**config.mk**
```make
export PLATFORM = ihp-sg13g2
export DESIGN_NAME = decode
export DESIGN_NICKNAME = d
export VERILOG_FILES = /design/src/rtl/decode.sv
export SDC_FILE = /design/constraint.sdc
export NUM_CORES = 1
export LEC_CHECK = 0
export ABC_AREA = 1
export BUFFER_PORTS_ARGS = -buffer_cell sg13g2_buf_1
export CORE_ASPECT_RATIO = 1.2
export CORE_MARGIN = 18
export CORE_UTILIZATION = 35
export DETAILED_ROUTE_END_ITERATION = 12
export GPL_ROUTABILITY_DRIVEN = 0
export GPL_TIMING_DRIVEN = 0
export PLACE_DENSITY_LB_ADDON = 0.25
export SYNTH_ARGS = -nofsm -noshare
export SYNTH_HDL_FRONTEND = slang
export SYNTH_SLANG_ARGS = --single-unit
```
**constraint.sdc**
```tcl
create_clock -name clock -period 0.9 [get_ports clock]
set_input_delay 0.18 -clock clock [delete_from_list [all_inputs] [get_ports clock]]
set_output_delay 0.18 -clock clock [all_outputs]
set_load 0.01 [all_outputs]
```
**src/rtl/decode.sv**
```systemverilog
// AAP decode stage: takes 16-bit words from fetch, joins 32-bit instructions from
// two words, and registers the decoded fields for execute.
module decode #(
  parameter int PC_W = 20
) (
  input  logic            clock,
  input  logic            reset,
  input  logic [31:0]     fetchoutput,
  input  logic            word_valid,
  input  logic [PC_W-1:0] word_pc,
  input  logic            flush,
  input  logic            stall_in,
  output logic            stall_out,
  output logic            dec_valid,
  output logic [PC_W-1:0] dec_pc,
  output logic            dec_len,
  output logic [1:0]      dec_class,
  output logic [5:0]      dec_opcode,
  output logic [5:0]      dec_rd,
  output logic [5:0]      dec_ra,
  output logic [5:0]      dec_rb,
  output logic [15:0]     dec_imm,
  output logic            dec_illegal,
  output logic            dbg_state
);

  // Handshake: a word is taken when word_valid is high and stall_out is low;
  // stall_out rises only when execute refuses a valid decode output.

  typedef enum logic {
    ST_FIRST  = 1'b0,
    ST_SECOND = 1'b1
  } state_t;

  state_t          state, state_next;
  logic [15:0]     hold_word;
  logic [PC_W-1:0] hold_pc;

  logic [15:0] word;
  logic        accept;
  logic        emit;
  logic        load_hold;

  logic [PC_W-1:0] nxt_pc;
  logic            nxt_len;
  logic [1:0]      nxt_class;
  logic [5:0]      nxt_opcode;
  logic [5:0]      nxt_rd;
  logic [5:0]      nxt_ra;
  logic [5:0]      nxt_rb;
  logic [15:0]     nxt_imm;
  logic            nxt_illegal;

  assign word      = fetchoutput[15:0];
  assign stall_out = stall_in & dec_valid;
  assign accept    = word_valid & ~stall_out;
  assign dbg_state = state;

  always_comb begin
    state_next  = state;
    emit        = 1'b0;
    load_hold   = 1'b0;
    nxt_pc      = word_pc;
    nxt_len     = 1'b0;
    nxt_class   = word[14:13];
    nxt_opcode  = {2'b00, word[12:9]};
    nxt_rd      = {3'b000, word[8:6]};
    nxt_ra      = {3'b000, word[5:3]};
    nxt_rb      = {3'b000, word[2:0]};
    nxt_imm     = {{13{word[2]}}, word[2:0]};
    nxt_illegal = 1'b0;
    case (state)
      ST_FIRST: begin
        if (accept) begin
          if (word[15]) begin
            load_hold  = 1'b1;
            state_next = ST_SECOND;
          end else begin
            emit = 1'b1;
          end
        end
      end
      ST_SECOND: begin
        if (accept) begin
          // Low bits of every field come from the first word; l[12:9] is reserved.
          emit        = 1'b1;
          state_next  = ST_FIRST;
          nxt_pc      = hold_pc;
          nxt_len     = 1'b1;
          nxt_class   = hold_word[14:13];
          nxt_opcode  = {word[14:13], hold_word[12:9]};
          nxt_rd      = {word[8:6], hold_word[8:6]};
          nxt_ra      = {word[5:3], hold_word[5:3]};
          nxt_rb      = {word[2:0], hold_word[2:0]};
          nxt_imm     = {{10{word[2]}}, word[2:0], hold_word[2:0]};
          nxt_illegal = word[15];
        end
      end
      default: state_next = ST_FIRST;
    endcase
  end

  always_ff @(posedge clock) begin
    if (reset) begin
      state       <= ST_FIRST;
      hold_word   <= '0;
      hold_pc     <= '0;
      dec_valid   <= 1'b0;
      dec_pc      <= '0;
      dec_len     <= 1'b0;
      dec_class   <= '0;
      dec_opcode  <= '0;
      dec_rd      <= '0;
      dec_ra      <= '0;
      dec_rb      <= '0;
      dec_imm     <= '0;
      dec_illegal <= 1'b0;
    end else if (flush) begin
      state     <= ST_FIRST;
      hold_word <= '0;
      hold_pc   <= '0;
      dec_valid <= 1'b0;
    end else if (!(stall_in && dec_valid)) begin
      state     <= state_next;
      dec_valid <= emit;
      if (load_hold) begin
        hold_word <= word;
        hold_pc   <= word_pc;
      end
      // A bubble leaves the field outputs at their last values.
      if (emit) begin
        dec_pc      <= nxt_pc;
        dec_len     <= nxt_len;
        dec_class   <= nxt_class;
        dec_opcode  <= nxt_opcode;
        dec_rd      <= nxt_rd;
        dec_ra      <= nxt_ra;
        dec_rb      <= nxt_rb;
        dec_imm     <= nxt_imm;
        dec_illegal <= nxt_illegal;
      end
    end
  end

endmodule

```
Word level (Yosys, flattened, before mapping)
Index checks and enable logic that the tools add are counted.

Register bits after elaboration: 91. Bits in latches: 0. RAM bits: 0. Memory bits (read-only): 0. Input bits: 57. Output and inout bits: 67. Word-level logic and storage cells: 49. Memories: 0.

Add/subtract/negate cells: 0. Multiply operators: 0. Divide/modulo/power cells: 0. Order comparisons: 0. Equal/unequal tests: 0. Shift-type cells: 0. Multiplexer cells: 26. Bitwise logic cells: 6. Reductions and logical operators: 4.

Operators with widths (number): $mux 6 (8); $mux 20 (2); $mux 1 (10); $mux 5 (2); $mux 2 (2); $not 1->1 (4); $pmux 1 s2 (2); $reduce_and 3->1 (1); $and 1x1->1 (2); $reduce_and 2->1 (1); $reduce_or 2->1 (1); $logic_and 1x1->1 (1).

Longest topological paths before layout
Depth in word-level cells: 6. Mapped depth: 9. Mapped depth without buffers: 7.

Worst setup path before layout
No wires, ideal clock.

Kind: register to register. Start point: register state (netlist: dbg_state). End point: register dec_class[0]. Setup time: 118 ps. Arrival: 858 ps. Required time: 782 ps. Setup slack: -75 ps. Stages on the path, launching flop included: 9. Period minus slack after synthesis: 975 ps. Path through: dfrbpq_1 -> inv_4 -> nand2_2 -> inv_4 -> nor3_2 -> buf_8 -> nand2_1 -> nor2b_2 -> nor2_1.

Word-level cells in the longest chain between the ends: 3.

Ends and longest elaborated chain: start: declaration (RTL line 35) `state_t state, state_next;`; start signal: assignment (RTL line 124) `state <= state_next;`; $not 1->1; $pmux 1 s2 (RTL line 72) `case (state)`; $reduce_and 3->1 (no line); end signal: assignment (RTL line 134) `dec_class <= nxt_class;`; end: declaration (RTL line 17) `output logic [1:0] dec_class,`.

Parallel ways exist; a longest one is shown, timed or not. A chain may end at the register's enable or synchronous reset.

Final worst setup path
Start point: register state (netlist: dbg_state). End point: register dec_rd[1].

Word-level cells in the longest chain between the ends: 3.

Ends and longest elaborated chain: $not 1->1; $pmux 1 s2 (RTL line 72); $reduce_and 3->1 (no line); end signal: assignment (RTL line 136) `dec_rd <= nxt_rd;`; end: declaration (RTL line 19) `output logic [5:0] dec_rd,`.

Parallel ways exist; a longest one is shown, timed or not.

==> results.md <==
Power and ir drop:
- Summed over all cells, the static leakage comes to 732 nW.
- Of the total power, combinational logic draws 10.6%.
- The switching portion of total power is 17.5%.
- The design draws roughly 0.011 W.
- The maximum ir drop on the vdd rail is 18.7 mV.
- The areal power density over the cells is approximately 790 nW/um^2.
- Internal power comes to between 0.008 and 0.009 W.
- The sequential fraction of design power is between 50 and 60%.
- In this run the power spent charging and discharging nets is between 0.0015 and 0.002 W.
- Of the total power, the clock network draws between 30% and 40%.

STA:
- After layout, the worst path uses 125% of the clock period.
- The worst clock skew on the final layout is about 24 ps.
- Setup slack on the critical path of the routed design comes to -223 ps.
- For the final routed database, the setup TNS stands at -10990 ps.
- Setup violations remaining at the end of the flow were counted as just over 90.
- For the pin with the worst max-slew slack, the measured transition is 282 ps.
- Setup repair after global routing could not meet its margin everywhere.
- The number of max-fanout violations in the final report is 1.
- After layout, the minimum clock period comes to between 1000 and 1500 ps.
- The number of pins exceeding their max-slew limit in the final report is 0.
- The final hold violation count is 0.
- The headroom to the max-slew limit is just under 90%.
- The fmax is roughly 890 MHz.

Route:
- After detailed routing, the number of vias per cell comes to just under 5.
- The number of iterations in the first detailed-routing pass is 4.
- Wires add up to around 21 mm.
- The highest layer touched by signal routing is Metal4.
- The DRC violation count after routing is 0.
- Dividing the detail-routed wire length by the instance count gives about 23 um.
- Once detail routing completed, the nets flagged for antenna violations numbered 0.
- The detailed-routed wire length on Metal3 is approximately 8 mm.
- For this block, wires on Metal2 add up to about 12 mm.
- Across all layers, the routed design uses ~4400 vias.
- The detailed router finished its first iteration with about 200 violations.
- Summed over all nets, wire length on Metal4 after detailed routing comes to between 500 and 600 um.

Finish:
- Summing all multi-input logic gate instances after layout gives 3560 um^2.
- The count of filler cells inserted in the layout is 1283.
- The proportion of layout cells with a drive suffix above 1 is between 30% and 40%.
- The post-layout instance count excluding filler cells is 909.
- The relative area change from synthesis to final layout is 60.6%.
- At the end of the flow, the number of nets in the layout was 960.
- The area occupied by registers is between 4000 and 5000 um^2.
- The diode insertion count for antenna repair is 0.

Synth:
- The synthesized design contains slightly below 90 register bits.
- In this run the cell area of the synthesized design comes to between 8000 and 9000 um^2.
- The most common cell in the synthesized netlist is sg13g2_nand2_1.
- Sequential cells were found to cover about half of the synthesized design area.
- In this run the biggest area consumer among cell types represents roughly half of the synthesized area.
- The dominant synthesized flop cell is sg13g2_dfrbpq_1.
- The mean instance size in the synthesized netlist is roughly 14 um^2.
- The number of warnings printed during yosys synthesis is 1.
- The instance count of the mapped netlist is 601.
- The number of distinct library cell variants in the gate-level netlist after synthesis is 19.
- The largest area contributor in the netlist is sg13g2_dfrbpq_1.
- Counting instances in the post-synthesis netlist gives the leading cell types as sg13g2_nand2_1, sg13g2_nor2_1, sg13g2_dfrbpq_1, sg13g2_inv_1, sg13g2_a21oi_1.
- In the post-synthesis netlist, the biggest area contributors are sg13g2_dfrbpq_1, sg13g2_nand2_1, sg13g2_nor2_1.

Placement:
- Timing analysis after detailed placement gives a worst setup slack of -632 ps.
- The detailed placement HPWL is about 16 mm.
- The total placed cells including tap cells is just over 800.
- The port buffer count is about 110.

Global routing:
- The via count of the first global-routing pass is 4349.
- The maximum number of pins on one net before global-route repair is 17.
- The number of antenna violations at the first check in global routing came to 0.
- The global-route usage over all layers is between 7 and 8%.
- Global routing finished with a remaining overflow of 0.
- The first global-routing pass estimated ~31 mm of wire.

Clocking:
- The clock insertion delay at the later pin of the skew report is about 310 ps.
- The CTS tree is built.
- CTS built an H-tree with a depth of 4.
- The maximum count of clock buffers along a single path is 2.
- CTS placed an instance of sg13g2_buf_8 at the clock tree root.
- For this design, the sink count on the clock tree is 88.
- Buffers inserted during clock tree synthesis total 17.
- After clock tree synthesis, the clock-pin slew on the worst setup and hold paths is about 30 ps.

Floorplanning:
- The row count is between 40 and 50.
- For this floorplan the total number of well-tap instances is 0.
- The core region area is 23300 um^2.
- The effective utilization at floorplan is 35.7%.
- The die is 177 um wide.
- The die is ~200 um tall.
- The top-level port count is approximately 120.
- The floorplan die area is about 36000 um^2.

Min path:
- The path class of the tightest hold or removal check is primary input to register.

Setup path:
- Data arrives at the worst endpoint at 1320 ps.
- Along the worst path, the maximum fanout reaches 8.
- The nature of the critical path startpoint is a register.
- The worst setup path is captured at a register.
- The start-to-end type of the worst setup path is register to register.
- The required time of the critical path is between 1000 and 1500 ps.

Job:
- The number of max-cap violations is 0.

Run status:
- The checks that failed: max-fanout violations, negative setup slack.
- The flow ran to the end, but the final reports show violations.
registers in the layout, indices dropped and copies added, names as in the netlist, 2 cells and up:
name and cells:
dec_pc 20, hold_pc 20, hold_word 15, dec_opcode 6, dec_ra 6, dec_rb 6
dec_rd 6, dec_imm 3, dec_class 2
final cells by class:
cell class / instances / share of cell area, %
buffer: 42 / 6.24
clock buffer: 17 / 5.61
clock inverter: 8 / 0.326
inverter: 78 / 3.28
multi-input combinational: 385 / 26.7
sequential: 88 / 32.4
tie: 88 / 4.79
timing repair buffer: 203 / 20.7
final timing paths:
check                                  from     endpoint  slack [ps]  cells after the start
worst min register to register  hold_pc[12]  hold_pc[12]         290                      2
worst min-delay path            word_pc[19]  hold_pc[19]          80                      3
worst max-delay path              dbg_state    dec_rd[1]        -220                     11
worst max register to register    dbg_state    dec_rd[1]        -220                     11
critical path, stage by stage (launching register included):
cell	delay [ps]
sg13g2_dfrbpq_2	210
sg13g2_inv_4	30
sg13g2_nand2_2	60
sg13g2_inv_4	40
sg13g2_nor3_2	180
sg13g2_buf_8	150
sg13g2_buf_16	80
sg13g2_buf_16	70
sg13g2_buf_1	80
sg13g2_nand2_2	50
sg13g2_nor2b_2	60
sg13g2_nor2_1	40
power groups by stage:
stage               Clock [W]  Sequential (W)  Combinational (W)
floorplan                   0         0.00559           0.000382
global placement            0         0.00557           0.000639
detailed placement          0         0.00557           0.000683
CTS                   0.00403         0.00553           0.000962
global route          0.00421         0.00553            0.00122
finish                0.00395         0.00553            0.00112
per-layer routing:
metal | up-vias | global-route usage [%]
Metal1 | 2401 | -
Metal2 | 1905 | 20.9
Metal3 | 69 | 11.1
Metal4 | 0 | 0
Metal5 | - | 0
stage by stage:
stage / instance area (um^2) / util, % / hold WS [ps]
after CTS: 12400 / 53.3 / 40.5
after detailed placement: 10000 / 42.9 / 284
after global routing: 13300 / 57.3 / 25.1
final: 13300 / 57.3 / 81.1
after global placement: 9760 / 41.9 / 280
after floorplan: 8990 / - / 269
kinds of logic (layout without fill, tap and decap cells):
| kind of cell | after synthesis | count (layout) | synth area share (%) |
|---|---|---|---|
| AOI/OAI and AO/OA | 85 | 85 | 9.28 |
| buffers and inverters | 127 | 348 | 11.3 |
| DFF | 88 | 88 | 51.9 |
| other | 1 | 88 | 0.0873 |
| and+or+nand+nor | 300 | 300 | 27.4 |
layout by cell type (no fill, tap or decap), types with 2 or more instances in the layout:
cell type and instances:
sg13g2_a21oi_1 30, sg13g2_a21oi_2 20, sg13g2_buf_1 143, sg13g2_buf_16 47, sg13g2_buf_2 31, sg13g2_buf_4 6, sg13g2_buf_8 32, sg13g2_dfrbpq_1 82
sg13g2_dfrbpq_2 6, sg13g2_dlygate4sd3_1 3, sg13g2_inv_1 83, sg13g2_inv_4 2, sg13g2_nand2_1 125, sg13g2_nand2_2 56, sg13g2_nand3_1 2, sg13g2_nor2_1 39
sg13g2_nor2_2 68, sg13g2_nor2b_2 7, sg13g2_o21ai_1 35, sg13g2_tiehi 88
what timing repair did:
item / 4_1_cts / 5_1_grt
pin swaps: 47 / 42
endpoints found under the hold margin: 0 / 4
setup buffers: 27 / 34
resized for setup: 201 / 105
hold buffers: 0 / 3
endpoints found under the setup margin: 96 / 92
No activity file was read; power rests on OpenSTA's default activity.
